<file path="config.mk">
export PLATFORM = asap7
export DESIGN_NAME = mmio_uart_hub_flat
export DESIGN_NICKNAME = d
export VERILOG_FILES = /design/src/rtl/mmio_uart_hub_pkg.sv /design/src/rtl/mmio_uart_hub_if.sv /design/src/rtl/mmio_uart_hub_sync_fifo.sv /design/src/rtl/mmio_uart_hub.sv /design/src/flat_wrapper.sv
export SDC_FILE = /design/constraint.sdc
export NUM_CORES = 1
export LEC_CHECK = 0
export ABC_AREA = 1
export CAP_MARGIN = 20
export CORE_AREA = 1.2 1.2 33.3 17.5
export CORNER = TC
export CTS_BUF_LIST = BUFx8_ASAP7_75t_R BUFx16f_ASAP7_75t_R
export CTS_CLUSTER_DIAMETER = 8
export DETAILED_ROUTE_END_ITERATION = 8
export DIE_AREA = 0 0 34.5 18.7
export DONT_BUFFER_PORTS = 1
export PLACE_DENSITY_LB_ADDON = 0.2
export SLEW_MARGIN = 20
export SYNTH_ARGS = -nofsm -noshare
export SYNTH_HDL_FRONTEND = slang
export SYNTH_HIERARCHICAL = 1
export SYNTH_MINIMUM_KEEP_SIZE = 0
export SYNTH_SLANG_ARGS = --single-unit
export TNS_END_PERCENT = 50
</file>
<file path="constraint.sdc">
# times in ps, capacitances in fF
create_clock -name clock -period 900 [get_ports clock]
set_input_delay 45 -clock clock [delete_from_list [all_inputs] [get_ports clock]]
set_output_delay 45 -clock clock [all_outputs]
set_load 5 [all_outputs]
</file>
<file path="src/rtl/mmio_uart_hub_pkg.sv">
// Shared definitions for the MMIO UART hub: register offsets inside a
// channel's 4-byte window, STATUS bit positions, TX FSM state encoding and
// the TX busy-handshake timeout.
package mmio_uart_pkg;

  // Byte offsets within a channel window
  localparam logic [1:0] REG_STATUS  = 2'd0;
  localparam logic [1:0] REG_TXDATA  = 2'd1;
  localparam logic [1:0] REG_RXDATA  = 2'd2;
  localparam logic [1:0] REG_RXCOUNT = 2'd3;

  // STATUS bit positions
  localparam int unsigned ST_RX_NONEMPTY = 0;
  localparam int unsigned ST_TX_FULL     = 1;
  localparam int unsigned ST_TX_ACTIVE   = 2;
  localparam int unsigned ST_RX_OVERRUN  = 3;
  localparam int unsigned ST_TX_OVERRUN  = 4;
  localparam int unsigned ST_IRQ_EN      = 5;

  // Cycles the TX FSM waits for tx_busy to rise after a load
  localparam int unsigned TX_TIMEOUT = 16;

  typedef enum logic [1:0] {
    TX_IDLE,
    TX_LOAD,
    TX_WAIT_BUSY,
    TX_WAIT_DONE
  } tx_state_t;

endpackage

</file>
<file path="src/rtl/mmio_uart_hub_if.sv">
// Core-side MMIO bus of the UART hub.
//   vaddr  : byte address          data  : write data ([7:0] used)
//   memWE  : one-cycle write strobe memRE : one-cycle read strobe
//   sel    : combinational address hit (slave -> master)
//   q      : registered read data    (slave -> master)
interface mmio_uart_hub_if;
  logic [31:0] vaddr;
  logic [31:0] data;
  logic        memWE;
  logic        memRE;
  logic        sel;
  logic [31:0] q;

  modport master (output vaddr, data, memWE, memRE, input sel, q);
  modport slave  (input vaddr, data, memWE, memRE, output sel, q);
endinterface

</file>
<file path="src/rtl/mmio_uart_hub_sync_fifo.sv">
// Synchronous FIFO with a combinational head and occupancy output.
//   clock  : system clock          rst_n : synchronous active-low reset
//   push   : write wdata           pop   : drop the head entry
//   head   : oldest entry          count : occupancy 0..DEPTH
// A push while full is accepted only when a pop happens in the same cycle.
// Pointers carry one extra MSB so full and empty differ by that bit alone.
module sync_fifo #(
  parameter int unsigned WIDTH = 8,
  parameter int unsigned DEPTH = 8
) (
  input  logic                     clock,
  input  logic                     rst_n,
  input  logic                     push,
  input  logic                     pop,
  input  logic [WIDTH-1:0]         wdata,
  output logic [WIDTH-1:0]         head,
  output logic [$clog2(DEPTH):0]   count
);
  localparam int unsigned AW = $clog2(DEPTH);

  logic [WIDTH-1:0] mem [DEPTH];
  logic [AW:0]      wptr;
  logic [AW:0]      rptr;
  logic             full;
  logic             empty;
  logic             wr_en;
  logic             rd_en;

  assign empty = (wptr == rptr);
  assign full  = (wptr[AW] != rptr[AW]) && (wptr[AW-1:0] == rptr[AW-1:0]);
  assign wr_en = push && (!full || pop);
  assign rd_en = pop && !empty;
  assign head  = mem[rptr[AW-1:0]];
  assign count = wptr - rptr;

  always_ff @(posedge clock) begin
    if (!rst_n) begin
      wptr <= '0;
      rptr <= '0;
    end else begin
      if (wr_en) wptr <= wptr + 1'b1;
      if (rd_en) rptr <= rptr + 1'b1;
    end
  end

  always_ff @(posedge clock) begin
    if (wr_en) mem[wptr[AW-1:0]] <= wdata;
  end
endmodule

</file>
<file path="src/rtl/mmio_uart_hub.sv">
// MMIO hub for NCH byte UART channels. Each channel exposes a 4-byte
// register window (STATUS, TXDATA, RXDATA, RXCOUNT) starting at
// BASE_ADDR + 4*c, buffers TX and RX bytes in FIFOs and hands TX bytes to
// the transmitter through a load/busy handshake FSM.
// Ports:
//   clock, RST      : system clock, synchronous active-low reset
//   bus             : MMIO slave (vaddr/data/memWE/memRE in, sel/q out)
//   tx_byte, tx_we  : per-channel byte and one-cycle load pulse
//   tx_busy         : per-channel transmitter shifting
//   rx_byte, rx_fin : per-channel received byte and async done level
//   irq             : interrupt request
// Optional feature: define MMIO_UART_HUB_IRQ_EN for a registered irq and a
// writable STATUS[5]; otherwise irq is tied low and STATUS[5] reads 0.
module mmio_uart_hub
  import mmio_uart_pkg::*;
#(
  parameter int unsigned NCH        = 2,
  parameter int unsigned FIFO_DEPTH = 8,
  parameter logic [31:0] BASE_ADDR  = 32'h200
) (
  input  logic              clock,
  input  logic              RST,
  mmio_uart_hub_if.slave    bus,
  output logic [NCH*8-1:0]  tx_byte,
  output logic [NCH-1:0]    tx_we,
  input  logic [NCH-1:0]    tx_busy,
  input  logic [NCH*8-1:0]  rx_byte,
  input  logic [NCH-1:0]    rx_fin,
  output logic              irq
);
  localparam int unsigned CW = $clog2(FIFO_DEPTH) + 1;

  logic [31:0] off;
  logic [1:0]  ch;
  logic [1:0]  roff;
  logic [31:0] rd_val;
  logic        wr_hit;
  logic        rd_hit;
  logic        unused_bits;

  logic [7:0]    status_v [NCH];
  logic [7:0]    rx_head  [NCH];
  logic [CW-1:0] rx_cnt   [NCH];
  logic [NCH-1:0] rx_empty;
  logic [NCH-1:0] irq_src;

  assign bus.sel = (bus.vaddr >= BASE_ADDR) &&
                   (bus.vaddr <  BASE_ADDR + 32'(4 * NCH));
  assign off     = bus.vaddr - BASE_ADDR;
  assign ch      = off[3:2];
  assign roff    = off[1:0];
  assign wr_hit  = bus.memWE && bus.sel;
  assign rd_hit  = bus.memRE && bus.sel;
  assign unused_bits = &{1'b0, off[31:4], bus.data[31:8]};

  for (genvar c = 0; c < NCH; c++) begin : g_ch
    localparam logic [1:0] CI = 2'(c);

    logic          hit_wr;
    logic          hit_rd;
    logic          tx_push;
    logic          tx_pop;
    logic [7:0]    tx_head;
    logic [CW-1:0] tx_cnt;
    logic          tx_full;
    logic          tx_empty;
    logic          rx_push;
    logic          rx_pop;
    logic          rx_full;
    logic          rx_s1, rx_s2, rx_s3;
    logic          rx_ovr;
    logic          tx_ovr;
    logic          irq_en;
    logic          tx_active;
    logic [7:0]    st;
    tx_state_t     state, state_next;
    logic [4:0]    timer;
    logic [7:0]    byte_r;
    logic          load;

    assign hit_wr  = wr_hit && (ch == CI);
    assign hit_rd  = rd_hit && (ch == CI);
    assign tx_push = hit_wr && (roff == REG_TXDATA);
    assign tx_full  = (tx_cnt == CW'(FIFO_DEPTH));
    assign tx_empty = (tx_cnt == '0);
    assign rx_full  = (rx_cnt[c] == CW'(FIFO_DEPTH));
    assign rx_empty[c] = (rx_cnt[c] == '0);
    assign rx_pop  = hit_rd && (roff == REG_RXDATA) && !rx_empty[c];
    // Rising edge of the synchronised receive-done level
    assign rx_push = rx_s2 && !rx_s3;

    sync_fifo #(.WIDTH(8), .DEPTH(FIFO_DEPTH)) u_tx_fifo (
      .clock (clock),
      .rst_n (RST),
      .push  (tx_push),
      .pop   (tx_pop),
      .wdata (bus.data[7:0]),
      .head  (tx_head),
      .count (tx_cnt)
    );

    sync_fifo #(.WIDTH(8), .DEPTH(FIFO_DEPTH)) u_rx_fifo (
      .clock (clock),
      .rst_n (RST),
      .push  (rx_push),
      .pop   (rx_pop),
      .wdata (rx_byte[c*8 +: 8]),
      .head  (rx_head[c]),
      .count (rx_cnt[c])
    );

    always_ff @(posedge clock) begin
      if (!RST) begin
        rx_s1  <= 1'b0;
        rx_s2  <= 1'b0;
        rx_s3  <= 1'b0;
        rx_ovr <= 1'b0;
        tx_ovr <= 1'b0;
      end else begin
        rx_s1 <= rx_fin[c];
        rx_s2 <= rx_s1;
        rx_s3 <= rx_s2;
        // A set in the same cycle as a W1C clear wins
        rx_ovr <= (rx_push && rx_full && !rx_pop) ||
                  (rx_ovr && !(hit_wr && roff == REG_STATUS &&
                               bus.data[ST_RX_OVERRUN]));
        tx_ovr <= (tx_push && tx_full && !tx_pop) ||
                  (tx_ovr && !(hit_wr && roff == REG_STATUS &&
                               bus.data[ST_TX_OVERRUN]));
      end
    end

`ifdef MMIO_UART_HUB_IRQ_EN
    always_ff @(posedge clock) begin
      if (!RST)
        irq_en <= 1'b0;
      else if (hit_wr && roff == REG_STATUS)
        irq_en <= bus.data[ST_IRQ_EN];
    end
`else
    assign irq_en = 1'b0;
`endif

    assign irq_src[c] = irq_en && (!rx_empty[c] || rx_ovr || tx_ovr);

    // TX handshake FSM
    always_ff @(posedge clock) begin
      if (!RST) begin
        state  <= TX_IDLE;
        timer  <= '0;
        byte_r <= '0;
      end else begin
        state <= state_next;
        if (state == TX_IDLE && state_next == TX_LOAD) byte_r <= tx_head;
        if (state == TX_WAIT_BUSY) timer <= timer + 5'd1;
        else                       timer <= '0;
      end
    end

    always_comb begin
      state_next = state;
      tx_pop     = 1'b0;
      load       = 1'b0;
      case (state)
        TX_IDLE:      if (!tx_empty) state_next = TX_LOAD;
        TX_LOAD: begin
          load       = 1'b1;
          tx_pop     = 1'b1;
          state_next = TX_WAIT_BUSY;
        end
        TX_WAIT_BUSY: begin
          if (tx_busy[c])                       state_next = TX_WAIT_DONE;
          else if (timer == 5'(TX_TIMEOUT - 1)) state_next = TX_IDLE;
        end
        TX_WAIT_DONE: if (!tx_busy[c]) state_next = TX_IDLE;
        default:      state_next = TX_IDLE;
      endcase
    end

    assign tx_we[c]           = load;
    assign tx_byte[c*8 +: 8]  = byte_r;
    assign tx_active          = (state != TX_IDLE) || !tx_empty;

    always_comb begin
      st                 = '0;
      st[ST_RX_NONEMPTY] = !rx_empty[c];
      st[ST_TX_FULL]     = tx_full;
      st[ST_TX_ACTIVE]   = tx_active;
      st[ST_RX_OVERRUN]  = rx_ovr;
      st[ST_TX_OVERRUN]  = tx_ovr;
      st[ST_IRQ_EN]      = irq_en;
    end
    assign status_v[c] = st;
  end

  always_comb begin
    rd_val = '0;
    for (int unsigned i = 0; i < NCH; i++) begin
      if (ch == 2'(i)) begin
        case (roff)
          REG_STATUS:  rd_val = {24'b0, status_v[i]};
          REG_RXDATA:  rd_val = rx_empty[i] ? '0 : {24'b0, rx_head[i]};
          REG_RXCOUNT: rd_val = 32'(rx_cnt[i]);
          default:     rd_val = '0;
        endcase
      end
    end
  end

  always_ff @(posedge clock) begin
    if (!RST)        bus.q <= '0;
    else if (rd_hit) bus.q <= rd_val;
  end

`ifdef MMIO_UART_HUB_IRQ_EN
  always_ff @(posedge clock) begin
    if (!RST) irq <= 1'b0;
    else      irq <= |irq_src;
  end
`else
  logic unused_irq_src;
  assign unused_irq_src = |irq_src;
  assign irq = 1'b0;
`endif

endmodule
</file>
<file path="src/flat_wrapper.sv">
// flat-port wrapper written by rule: the top's interface ports become plain ports
module mmio_uart_hub_flat import mmio_uart_pkg::*;
#(
  parameter int unsigned NCH        = 2,
  parameter int unsigned FIFO_DEPTH = 8,
  parameter logic [31:0] BASE_ADDR  = 32'h200
)
  (clock, RST, tx_byte, tx_we, tx_busy, rx_byte, rx_fin, irq, bus_vaddr, bus_data, bus_memWE, bus_memRE, bus_sel, bus_q);
  mmio_uart_hub_if bus_i ();
  input  logic clock;
  input  logic RST;
  output logic [NCH*8-1:0] tx_byte;
  output logic [NCH-1:0] tx_we;
  input  logic [NCH-1:0] tx_busy;
  input  logic [NCH*8-1:0] rx_byte;
  input  logic [NCH-1:0] rx_fin;
  output logic irq;
  input wire logic [$bits(bus_i.vaddr)-1:0] bus_vaddr;
  input wire logic [$bits(bus_i.data)-1:0] bus_data;
  input wire logic [$bits(bus_i.memWE)-1:0] bus_memWE;
  input wire logic [$bits(bus_i.memRE)-1:0] bus_memRE;
  output wire logic [$bits(bus_i.sel)-1:0] bus_sel;
  output wire logic [$bits(bus_i.q)-1:0] bus_q;
  assign bus_i.vaddr = bus_vaddr;
  assign bus_i.data = bus_data;
  assign bus_i.memWE = bus_memWE;
  assign bus_i.memRE = bus_memRE;
  assign bus_sel = bus_i.sel;
  assign bus_q = bus_i.q;
  mmio_uart_hub #(.NCH(NCH), .FIFO_DEPTH(FIFO_DEPTH), .BASE_ADDR(BASE_ADDR)) u_core (.clock(clock), .RST(RST), .bus(bus_i), .tx_byte(tx_byte), .tx_we(tx_we), .tx_busy(tx_busy), .rx_byte(rx_byte), .rx_fin(rx_fin), .irq(irq));
endmodule
</file>
After elaboration in Yosys (flattened, before gate mapping)

Memory sizes are Yosys's and may differ from the RTL's. A register that Yosys moved wholly into a read port is not among the register bits.
Cells that the tools add are included.

Add/sub/neg operators: 15
Magnitude comparators: 2
Equality and inequality tests: 30
Multiplexer cells: 30
Reductions and logical operators: 93

Operator list:

| cell                                                                           | count |
|---|---|
| 32-bit case mux with 3 select lines                                            | 2 |
| 32-bit 2-to-1 mux                                                              | 2 |
| 1-bit logical AND                                                              | 47 |
| 4-bit by 1-bit adder with 4-bit output, second input constant                  | 8 |
| 32-bit by 10-bit >= comparator with 1-bit output, second input constant        | 1 |
| 32-bit by 10-bit less-than comparator with 1-bit output, second input constant | 1 |
| 1-bit zero test                                                                | 24 |
| 4-bit equality test                                                            | 4 |
| 4-bit equality test, second input constant                                     | 4 |
| 4-bit zero test                                                                | 4 |
| 2-bit 2-to-1 mux                                                               | 8 |
| 8-bit 2-to-1 mux                                                               | 2 |
| 2-bit case mux with 4 select lines                                             | 2 |
| 4-bit subtractor                                                               | 4 |
| 2-bit by 1-bit equality test with 1-bit output, second input constant          | 6 |
| 2-bit equality test, second input constant                                     | 6 |
| 3-bit equality test                                                            | 4 |
| 3-bit 2-to-1 mux                                                               | 4 |
| 5-bit by 1-bit adder with 5-bit output, second input constant                  | 2 |
| 5-bit by 4-bit equality test with 1-bit output, second input constant          | 2 |
| 1-bit logical OR                                                               | 10 |
| 1-bit 2-to-1 mux                                                               | 10 |
| 2-bit zero test                                                                | 4 |
| 1-bit != test                                                                  | 4 |
| other kinds (3)                                                                | 5 |

Bits in registers: 88
RAM bits: 256
Input bits: 88
Logic and storage cells: 197
Memories: 4

Memories:

| memory                       | words | width | read ports | clocked after memory_dff | wr ports | line                          | source |
|---|---|---|---|---|---|---|---|
| u_core.g_ch[0].u_rx_fifo.mem | 8     | 8     | 1          | 1                        | 1        | mmio_uart_hub_sync_fifo.sv:21 | `logic [WIDTH-1:0] mem [DEPTH];` |
| u_core.g_ch[0].u_tx_fifo.mem | 8     | 8     | 1          | 1                        | 1        | mmio_uart_hub_sync_fifo.sv:21 |  |
| u_core.g_ch[1].u_rx_fifo.mem | 8     | 8     | 1          | 1                        | 1        | mmio_uart_hub_sync_fifo.sv:21 |  |
| u_core.g_ch[1].u_tx_fifo.mem | 8     | 8     | 1          | 1                        | 1        | mmio_uart_hub_sync_fifo.sv:21 |  |

Logic depth before layout (Yosys ltp)

Gate-level depths: netlist of run 1.

Word-level depth: 10
Gate-level depth with buffers: 18
Depth with buffers taken out: 15

Cells and area by module

The synthesis of run 1 kept the hierarchy.

Modules (own cells, without submodules):

| module                                    | instances | cells an instance | area an instance (µm²) |
|---|---|---|---|
| sync_fifo at u_core.g_ch[0].u_rx_fifo ... | 3         | 523               | 65.916 |
| sync_fifo at u_core.g_ch[1].u_tx_fifo     | 1         | 507               | 63.569 |
| mmio_uart_hub                             | 1         | 415               | 45.737 |

Least setup slack after synthesis of run 1

OpenSTA, ideal clock, no wires.

Kind: flip-flop to flip-flop
From: reg u_core.g_ch[0].u_rx_fifo.wptr[0]
To: mem u_core.g_ch[0].u_rx_fifo.mem[7][5]
Arrival: 507.9 ps
Data required time: 879.3 ps
Path slack: 371.4 ps
Stages on the path, launching flop included: 18
Cells stage by stage: DFFHQNx1 > BUFx6f > INVx1 > NOR2x1 > FAx1 > FAx1 > INVx1 > INVx1 > AND3x1 > NOR2x1 > NAND2x1 > NOR2x1 > NOR2x1 > INVx1 > OAI21x1 > BUFx12f > NOR2x2 > AOI21x1

RTL lines:

| what                     | line                          | source |
|---|---|---|
| start: declaration       | mmio_uart_hub_sync_fifo.sv:22 | `logic [AW:0] wptr;` |
| start signal: assignment | mmio_uart_hub_sync_fifo.sv:41 | `if (wr_en) wptr <= wptr + 1'b1;` |
| end: declaration         | mmio_uart_hub_sync_fifo.sv:21 |  |

==> results.md, run 1 <==
- Synth warn: 37
- Simple-gate area share of the yosys netlist: 0.296
- Finished Layout Cells: 2,597
- Root buffer cell: BUFx8
- Vias per inst: 7.50
- Pleak: 277 nW
- Total CTS buffers: 18
- Fin crit share: 0.734
- Avg Cell Area, Syn: 0.123 sq um
- Tot GR Track Use: 0.106
- Cell Rows: 59
- FF+latch count, synth: 348
- Slowest library cell on the worst path: OAI21x1
- Crit Path Category: flip-flop to flip-flop
- Die Height: 18.7 um
- Family with the most delay on the worst path: simple AND/OR/NAND/NOR gates
- CTS tree: done
- Drt first pass iters: 4
- Async SR Flop Fraction: 0
- Cell mode on critical path: NOR2x1
- Via Count: 19,500
- Largest net degree at the start of global routing: 60
- Post-Synthesis Cells: 2,491
- Critical path required time: 970 ps
- Area growth syn-to-layout: 0.712%
- Wire length per cell: 2.20 um
- Largest family of logic cells by synthesized area: simple AND/OR/NAND/NOR gates
- Hold Crit Class: primary input to flip-flop
- 1st-iter DRT viols: 305
- First-pass GRT wire length: 9.05 mm
- Setup TNS: 0 ps
- GPL Wtd Cong: 0.571
- Least-Margin Pin Slew: 255 ps
- Ratio of cells with drive above 1 in the final layout: 0.112
- Vias in the first global route: 17,700
- Top cells by area, synth: DFFHQNx1 (33%), NAND3x1 (12%), OAI21x1 (9.7%)
- Design Power: 870 uW
- Core area: 510 sq um
- Final setup fails: 0
- Max Fclk: 1510 MHz
- Final HPWL DP: 3.81 mm
- Placed cells: 2,487
- Post-Synthesis Cell Area: 307 sq um
- Die area: 645 sq um
- M3 wire length: 2.68 mm
- Setup crit start kind: flip-flop
- Pwr dens: 2810 nW/um^2
- Post-synth cell types: 35
- Adder-cell share of the synthesized area: 0.00532
- Antenna cells: 0
- Initial cell density of the core: 0.602
- Drt drc: 0
- Compound-Gate Fraction of Synth Area: 0.242
- Outcome: complete, no violations
- IO Pins: 140
- WL M4: 530 um
- Post-route ant nets: 0
- CP max FO: 19
- Slew Viols, Final: 0
- Crit path DAT: 731 ps
- CTS resizes: 0
- Clock slew at reported path FFs: 21 ps
- Slew margin rel.: 0.204
- Htree depth: 1
- Ys flop type: DFFHQNx1
- CP max stage delay: 108 ps
- Yosys top cell area share: 0.330
- Post-Route WL: 5.72 mm
- Port-buffer cells: 0
- RSZ-0062 raised after global routing: no
- Crit path buf inv count: 5
- Gr ovfl total: 0
- XOR/XNOR Fraction of Synth Area: 0.0131
- Clock sink count: 348
- Sequential fraction of the synthesis area: 0.330
- Crit path cell chain: INVx1 > NOR2x1 > FAx1 > FAx1 > INVx1 > INVx1 > AND3x1 > NOR2x1 > NAND2x1 > NOR2x1 > NOR2x1 > INVx1 > OAI21x1 > NOR2x1 > BUFx2 > AOI21x1
- Final Skew: 11.4 ps
- CP endpoint kind: flip-flop
- Max Root-Sink Buffers: 3
- Wl on M2: 2.38 mm
- Largest area contributor in the netlist: DFFHQNx1
- Setup bufs post-CTS: 0
- Nets: 2,535
- Final hold vios: 0
- Min cycle time layout: 661 ps
- Die Span X: 34.5 um
- Skew-Pair Late Insertion Delay: 93 ps
- Max VDD drop: 2.50 mV
- Max-cap violations: 0
==> cell families after synthesis <==
group | Yosys count
XOR/XNOR | 25
other | 1
flip-flops | 348
adder cells (fa/ha/maj) | 8
AO/OA/AOI/OAI | 719
AND/OR/NAND/NOR | 823
buffers and inverters | 567
==> through the flow <==
stage | util | cell area (sq um) | setup WS (ps) | hold slack, ps
detailed placement | 0.581 | 296 | 255 | 49.2
floorplan | - | 308 | 371 | 48.9
CTS | 0.604 | 308 | 250 | 0.394
global route | 0.606 | 309 | 208 | 2.74
global placement | 0.580 | 296 | 261 | 48.9
finish | 0.606 | 309 | 239 | 6.31
==> report_power, final <==
group | switching (mW) | internal (mW) | total (mW)
registers | 0.00550 | 0.473 | 0.479
clock network | 0.158 | 0.151 | 0.308
logic | 0.0567 | 0.0264 | 0.0833
==> cell usage after synthesis (all sizes together), types with 5 or more instances <==
library cell	number
INV	377
NAND2	350
DFFHQN	348
AO21	326
OAI21	256
NAND3	224
BUF	190
NOR2	164
AOI21	89
AND2	35
AND3	28
OA21	20
XOR2	17
OA211	16
FA	8
XNOR2	8
AND4	7
OAI22	7
NOR3	6
OR3	5
==> final timing paths <==
check / from / slack, ps / cells after the start / to
worst min-delay path: rx_byte[13] / 6 / 3 / u_core/g_ch[1].u_rx_fifo/mem[0][5]
worst max-delay path: u_core/g_ch[0].u_rx_fifo/wptr[0] / 239 / 16 / u_core/g_ch[0].u_rx_fifo/mem[7][0]
worst min register to register: u_core/g_ch[1].rx_s1 / 49 / 1 / u_core/g_ch[1].rx_s2
worst max register to register: u_core/g_ch[0].u_rx_fifo/wptr[0] / 239 / 16 / u_core/g_ch[0].u_rx_fifo/mem[7][0]
==> flip-flops by register name (all words and copies together), names as in the netlist, 4 cells and up, named ones only <==
register                    flops
u_core/g_ch.state               4
u_core/g_ch.u_tx_fifo/mem     128
u_core/g_ch.u_tx_fifo/rptr      8
u_core/g_ch.timer              10
u_core/bus.q                    8
u_core/g_ch.u_rx_fifo/rptr      8
u_core/g_ch.byte_r             16
u_core/g_ch.u_rx_fifo/mem     128
u_core/g_ch.u_tx_fifo/wptr      8
u_core/g_ch.u_rx_fifo/wptr      8
==> repair_timing <==
item                       CTS  global route
setup endpoints to repair    0             0
hold endpoints to repair   341             4
hold buffers                71             3
==> tightest hold or removal path, stage by stage <==
cell and delay (ps):
BUFx2 32, NAND3x1 24, NAND2x1 10
==> metal layers <==
layer | vias up | track usage | part of all wire
M7 | - | 0 | 0
M6 | 0 | 0 | 0
M5 | 0 | 0.0139 | 0.024
M4 | 130 | 0.0168 | 0.093
M3 | 970 | 0.210 | 0.47
M2 | 10600 | 0.274 | 0.42
M1 | 7794 | - | -
==> final cells by class <==
cell class	count	area, sq um
inverters	377	16.9
clock buffers	22	6.33
multi-input cells	1575	171
fillers	2838	201
tie cells	25	1.09
clock inverters	8	0.437
well taps	148	4.32
flip-flops and latches	348	101
repair buffers	94	7.84
==> cell usage in the layout, fill, tap and decap left out <==
cell type	synthesis	routed
INVx1	356	360
DFFHQNx1	348	348
NAND2x1	338	338
AO21x1	326	326
OAI21x1	256	256
NAND3x1	224	224
NOR2x1	142	142
AOI21x1	89	89
BUFx2	118	74
AND2x2	35	35
AND3x1	28	28
TIELOx1	1	25
NOR2x2	22	22
OA21x2	20	20
INVx2	16	18
BUFx16f	0	17
XOR2x2	17	17
OA211x2	16	16
NAND2x2	12	12
BUFx6f	17	12
FAx1	8	8
BUFx3	40	8
INVx3	5	7
AND4x1	7	7
OAI22x1	7	7
XNOR2x2	7	7
NOR3x1	6	6
BUFx8	0	5
OR3x1	5	5
OR2x2	3	3
OA22x2	2	2
AO22x1	2	2
OR4x1	1	1
AO32x1	1	1
XNOR2x1	1	1
No activity file was read; power rests on OpenSTA's default activity.
==> inputs of run 2 (changes only) <==
Settings changed: ABC_AREA 1 to 0, CORE_AREA 1.2 1.2 33.3 17.5 to 1.2 1.2 30.4 16.1, DIE_AREA 0 0 34.5 18.7 to 0 0 31.6 17.3.
Clock period 900 ps to 620 ps, I/O delays scaled along.
==> run 2 against run 1 <==
Compared with the run above:
- worst hold slack lost 5.1 ps
- largest cell class unchanged
- largest power group unchanged
- global-route usage grew 1.3 points
- highest routed layer unchanged
- setup slack lost 190 ps
==> results.md, run 2 <==
- Worst path depth: 14
- Setup crit start kind: flip-flop
- Crit path cell chain: INVx1 > AND2x2 > FAx1 > FAx1 > INVx1 > OR3x1 > OA211x2 > NAND2x1 > OR2x2 > INVx1 > OR5x1 > NAND2x2 > OAI22x1 > BUFx2
- Outcome: complete, no violations
- CP max stage delay: 80 ps
- 1st-iter DRT viols: 613
- Final hold vios: 0
- Pwr dens: 4830 nW/um^2
- Async SR Flop Fraction: 0
- Clock sink count: 348
- Wire length per cell: 2.70 um
- Hold Path Depth: 3
- Max VDD drop: 2.10 mV
- Most common cell in the synthesized netlist: DFFHQNx1
- Clock slew at reported path FFs: 19 ps
- Least-Margin Pin Slew: 223 ps
- Hold Crit Class: primary input to flip-flop
- Sequential fraction of the synthesis area: 0.401
- Setup TNS: 0 ps
- Tot GR Track Use: 0.119
- Root buffer cell: BUFx8
- Max-cap violations: 0
- Slew Viols, Final: 0
- Final HPWL DP: 3.81 mm
- CP endpoint kind: flip-flop
- Critical path required time: 704 ps
- Die area: 547 sq um
- Gr ovfl total: 0
- Max Root-Sink Buffers: 3
- Fill count: 2,128
- Die Span X: 31.6 um
- Largest area contributor in the netlist: DFFHQNx1
- Synth warn: 37
- Cell mode on critical path: INVx1
- Reg area: 101 sq um
- Pleak: 269 nW
- CTS tree: done
- Total CTS buffers: 18
- CP max FO: 15
- Final setup fails: 0
- Skew-Pair Late Insertion Delay: 90 ps
- Drt first pass iters: 4
- Slew margin rel.: 0.304
- Fin crit share: 0.915
- Worst r2r path cells: 14
- Post-Synthesis Cells: 1,888
- Ys flop type: DFFHQNx1
- Nets: 2,016
- Final Skew: 10.3 ps
- Via Count: 17,600
- Most common cell after layout, fill and taps aside: DFFHQNx1
- Drt drc: 0
- Cell Rows: 54
- First-pass GRT wire length: 8.44 mm
- Crit path buf inv count: 4
- Initial cell density of the core: 0.596
- Post-synth top cells: DFFHQNx1 (348), INVx1 (237), NAND2x1 (196), OAI22x1 (189), OA211x2 (128)
- Post-synth cell types: 42
- Post-route ant nets: 0
- Port-buffer cells: 0
- Htree depth: 1
- Post-Synthesis Cell Area: 253 sq um
- Fin util: 0.616
- Crit path DAT: 651 ps
- IO Pins: 140
- Area growth syn-to-layout: 3.37%
- Slowest library cell on the worst path: OR5x1
- GPL Wtd Cong: 0.589
- Yosys top cell area share: 0.401
- Largest net degree at the start of global routing: 76
- Post-Route WL: 5.59 mm
- Die Height: 17.3 um
- Max Fclk: 1760 MHz
- Post-route cell area: 261 sq um
- Vias in the first global route: 15,400
- DP Area: 245 sq um
- FF+latch count, synth: 348
- Top cells by area, synth: DFFHQNx1 (40%), OAI22x1 (11%), NAND2x1 (6.8%)
- Most frequent cells in the layout: DFFHQNx1 (348), INVx1 (240), NAND2x1 (196)
- Family with the most delay on the worst path: simple AND/OR/NAND/NOR gates
- Antenna cells: 0
- Min cycle time layout: 568 ps
- RSZ-0062 raised after global routing: no
- Core area: 424 sq um
- Crit Path Category: flip-flop to flip-flop
- Avg Cell Area, Syn: 0.134 sq um
- Vias per inst: 8.49
- Ratio of cells with drive above 1 in the final layout: 0.279
- Multi-input logic area: 125 sq um
## run 2: cell types whose count changed after synthesis, moves of 86 or more
cell,before,now
OA21x2,20,106
NAND2x1,338,196
INVx1,356,237
OAI22x1,7,189
OAI21x1,256,31
NAND3x1,224,0
AO21x1,326,74
NOR2x1,142,27
OR3x1,5,109
OA211x2,16,128
## run 2: layout make-up
class                      count  share of cell area
clock buffer                  23              0.0249
clock inverter                 7             0.00184
inverter                     242              0.0422
multi-input combinational   1136               0.480
sequential                   348               0.388
tap                          136              0.0152
tie                           25             0.00418
timing repair buffer         149              0.0437
## run 2: stage by stage
stage          cells  power [mW]  setup WS (ps)  hold WS (ps)
2_1_floorplan   1912       0.811            112          37.0
3_3_place_gp    1910       0.813           80.2          37.4
3_5_place_dp    1910       0.814           74.9          37.3
4_1_cts         2063        1.26           67.8         0.211
5_1_grt         2066        1.29           37.6         0.342
6_report        2066        1.26           52.5          1.17
## run 2: logic make-up (layout without fill, tap and decap cells)
| logic type | Yosys count | in the layout | synth area share |
|---|---|---|---|
| xor gates and xnor gates | 36 | 36 | 0.0235 |
| DFF | 348 | 348 | 0.401 |
| and+or+nand+nor | 539 | 539 | 0.202 |
| other | 1 | 25 | 0.000173 |
| adders and majority gates | 8 | 8 | 0.00646 |
| AOI/OAI and AO/OA | 553 | 553 | 0.264 |
| buffers and inverters | 403 | 421 | 0.102 |
## run 2: power by group
group	total (mW)	internal, mW	switching, mW
registers	0.711	0.695	0.0166
logic	0.0975	0.0461	0.0513
clock network	0.454	0.225	0.229
total	1.26	0.966	0.297
## run 2: worst register-to-register path, stage by stage, from the launching register on
cell and delay (ps):
DFFHQNx1 66, INVx1 22, AND2x2 27, FAx1 27, FAx1 51, INVx1 18, OR3x1 35, OA211x2 41
NAND2x1 14, OR2x2 21, INVx1 21, OR5x1 81, NAND2x2 76, OAI22x1 37, BUFx2 26
## run 2: what timing repair did
action,CTS,global route
setup endpoints to repair,0,0
hold endpoints to repair,348,2
hold buffers,123,3
setup buffers,0,0
## run 2: final timing paths
path	start	endpoint	slack (ps)
max	u_core/g_ch[1].u_rx_fifo/rptr[0]	u_core/g_ch[1].u_rx_fifo/mem[4][4]	52
min	bus_data[5]	u_core/g_ch[1].u_tx_fifo/mem[2][5]	1
max reg2reg	u_core/g_ch[1].u_rx_fifo/rptr[0]	u_core/g_ch[1].u_rx_fifo/mem[4][4]	52
min reg2reg	u_core/g_ch[1].rx_s1	u_core/g_ch[1].rx_s2	47
## run 2: layer usage
metal | routed length (um) | vias up | part of all wire | GRT usage
M7 | 0 | - | 0 | 0
M6 | 0 | 0 | 0 | 0
M5 | 172 | 0 | 0.031 | 0.0211
M4 | 764 | 170 | 0.14 | 0.0337
M3 | 2360 | 1363 | 0.42 | 0.209
M2 | 2290 | 9514 | 0.41 | 0.318
M1 | - | 6503 | - | -
==> inputs of run 3 (changes only) <==
Settings changed: CORE_AREA 1.2 1.2 30.4 16.1 to 1.2 1.2 30.1 15.9, DIE_AREA 0 0 31.6 17.3 to 0 0 31.3 17.1, SYNTH_HIERARCHICAL 1 to default, SYNTH_MINIMUM_KEEP_SIZE 0 to default.
==> run 3 against run 2 <==
Compared with the run above:
- cell area shrank 2.3%
- combinational power shrank 10%
- clock-buffer cell count is the same
- critical path type unchanged
- worst hold slack better by 0.49 ps
- fmax rose by 27%
- clock skew is 1.4 ps lower
- first-iteration DRC count decreased by 39%
==> results.md, run 3 <==
- Crit Path Category: flip-flop to flip-flop
- Largest net degree at the start of global routing: 71
- CP max FO: 22
- Drt first pass iters: 4
- Gr ovfl total: 0
- Die area: 535 sq um
- Max Fclk: 2230 MHz
- Final Skew: 8.88 ps
- Yosys top cell area share: 0.403
- GPL Wtd Cong: 0.570
- Die Span X: 31.3 um
- Async SR Flop Fraction: 0
- Synth warn: 1
- Max-cap violations: 0
- Largest family of logic cells by synthesized area: simple AND/OR/NAND/NOR gates
- Final HPWL DP: 3.01 mm
- Final hold vios: 0
- Skew-Pair Late Insertion Delay: 89 ps
- Cts hold-fix bufs: 120
- Post-Synthesis Cell Area: 247 sq um
- XOR/XNOR Fraction of Synth Area: 0.0253
- 1st-iter DRT viols: 376
- Fill count: 2,278
- Root buffer cell: BUFx8
- Post-Synthesis Cells: 2,020
- Critical path required time: 698 ps
- Clock sink count: 342
- Worst r2r path cells: 9
- Largest area contributor in the netlist: DFFHQNx1
- Most common cell in the synthesized netlist: DFFHQNx1
- Ratio of cells with drive above 1 in the final layout: 0.255
- Compound-Gate Fraction of Synth Area: 0.194
- Port-buffer cells: 0
- Hold Path Depth: 4
- Ys flop type: DFFHQNx1
- Least-Margin Pin Slew: 248 ps
- Htree depth: 1
- Outcome: complete, no violations
- Setup TNS: 0 ps
- Setup bufs post-CTS: 0
- Adder-cell share of the synthesized area: 0.00330
- Post-route ant nets: 0
- Min cycle time layout: 448 ps
- Core area: 413 sq um
- RSZ-0062 raised after global routing: no
- Placed cells: 2,014
- Most common cell after layout, fill and taps aside: DFFHQNx1
- Slew Viols, Final: 0
- CTS tree: done
- Max VDD drop: 2.97 mV
- Cell Rows: 53
- Sequential fraction of the synthesis area: 0.403
- Clock slew at reported path FFs: 21 ps
- Slew margin rel.: 0.226
- Pwr dens: 4810 nW/um^2
- Initial cell density of the core: 0.600
- Avg Cell Area, Syn: 0.123 sq um
- Drt drc: 0
- Reg area: 99.8 sq um
- Multi-input logic area: 122 sq um
- Antenna cells: 0
- Most frequent cells in the layout: DFFHQNx1 (338), INVx1 (272), NAND2x1 (258)
- Finished Layout Cells: 2,170
- Vias per inst: 7.63
- Area growth syn-to-layout: 3.26%
- Final setup fails: 0
- First-pass GRT wire length: 7.21 mm
- Top cells by area, synth: DFFHQNx1 (40%), NAND2x1 (9.1%), AO21x1 (7.3%)
- Fin crit share: 0.722
- Hold Crit Class: primary input to flip-flop
- Tot GR Track Use: 0.100
- Post-Route WL: 4.62 mm
- Post-synth top cells: DFFHQNx1 (342), INVx1 (267), NAND2x1 (258), AO21x1 (207), AND3x1 (180)
- Simple-gate area share of the yosys netlist: 0.269
- Via Count: 16,500
- Crit path DAT: 526 ps
- Wire length per cell: 2.13 um
- CP endpoint kind: flip-flop
- Post-synth cell types: 36
- FF+latch count, synth: 342
- IO Pins: 140
- Total CTS buffers: 18
- Nets: 2,117
- Max Root-Sink Buffers: 3
- Pleak: 258 nW
- Setup crit start kind: flip-flop
- Die Height: 17.1 um
- Vias in the first global route: 14,600
## run 3: cell types whose count changed after synthesis, moves of 32 or more
cell     before  now
NAND2x1     196  258
AND3x1       62  180
BUFx2       105  137
NOR2x1       27   65
AO21x1       74  207
OAI22x1     189   11
## run 3: kinds of logic after synthesis
kind of cell / count (synthesis)
AO/OA/AOI/OAI: 471
XOR/XNOR: 39
AND/OR/NAND/NOR: 725
adder cells (fa/ha/maj): 4
buffers and inverters: 438
flip-flops: 342
other: 1
## run 3: per-stage QoR
step / total power [mW] / utilization / setup WS [ps] / hold WS [ps] / instance area, sq um
floorplan: 0.785 / - / 281 / 37.0 / 249
global placement: 0.779 / 0.579 / 193 / 37.2 / 239
detailed placement: 0.779 / 0.579 / 193 / 37.2 / 239
CTS: 1.23 / 0.618 / 183 / 0.292 / 255
global route: 1.25 / 0.619 / 166 / 0.360 / 256
finish: 1.23 / 0.619 / 172 / 1.66 / 256
## run 3: metal layers
layer	track usage	vias up	wire length (um)
M1	-	6639	-
M2	0.248	8979	1920
M3	0.201	777	2190
M4	0.0184	152	360
M5	0.0197	0	148
M6	0	0	0
M7	0	-	0
## run 3: final cells by class
| class | count | area share |
|---|---|---|
| repair buffers | 132 | 0.0405 |
| flip-flops and latches | 342 | 0.390 |
| inverters | 267 | 0.0457 |
| well taps | 133 | 0.0152 |
| clock buffers | 23 | 0.0254 |
| tie cells | 25 | 0.00428 |
| multi-input cells | 1239 | 0.476 |
| clock inverters | 9 | 0.00251 |
## run 3: power breakdown
| group | switching (mW) | total (mW) | internal, mW |
|---|---|---|---|
| registers | 0.0104 | 0.689 | 0.678 |
| logic | 0.0451 | 0.0876 | 0.0424 |
| clock network | 0.227 | 0.453 | 0.226 |
## run 3: worst max-delay path, cell delays in order, from the launching register on
cell and delay, ps:
DFFHQNx1 85, XOR2x2 48, OR4x1 30, AND4x1 35
AO21x1 88, BUFx3 58, AND3x1 30, BUFx2 18
AO21x1 14, BUFx2 18
## run 3: final timing paths
path                                     from                                 end  slack, ps
max          u_core.g_ch[0].u_rx_fifo.wptr[1]  u_core.g_ch[0].u_rx_fifo.mem[0][0]        172
min                                rx_byte[1]  u_core.g_ch[0].u_rx_fifo.mem[2][1]          2
max reg2reg  u_core.g_ch[0].u_rx_fifo.wptr[1]  u_core.g_ch[0].u_rx_fifo.mem[0][0]        172
min reg2reg              u_core.g_ch[1].rx_s1                u_core.g_ch[1].rx_s2         50
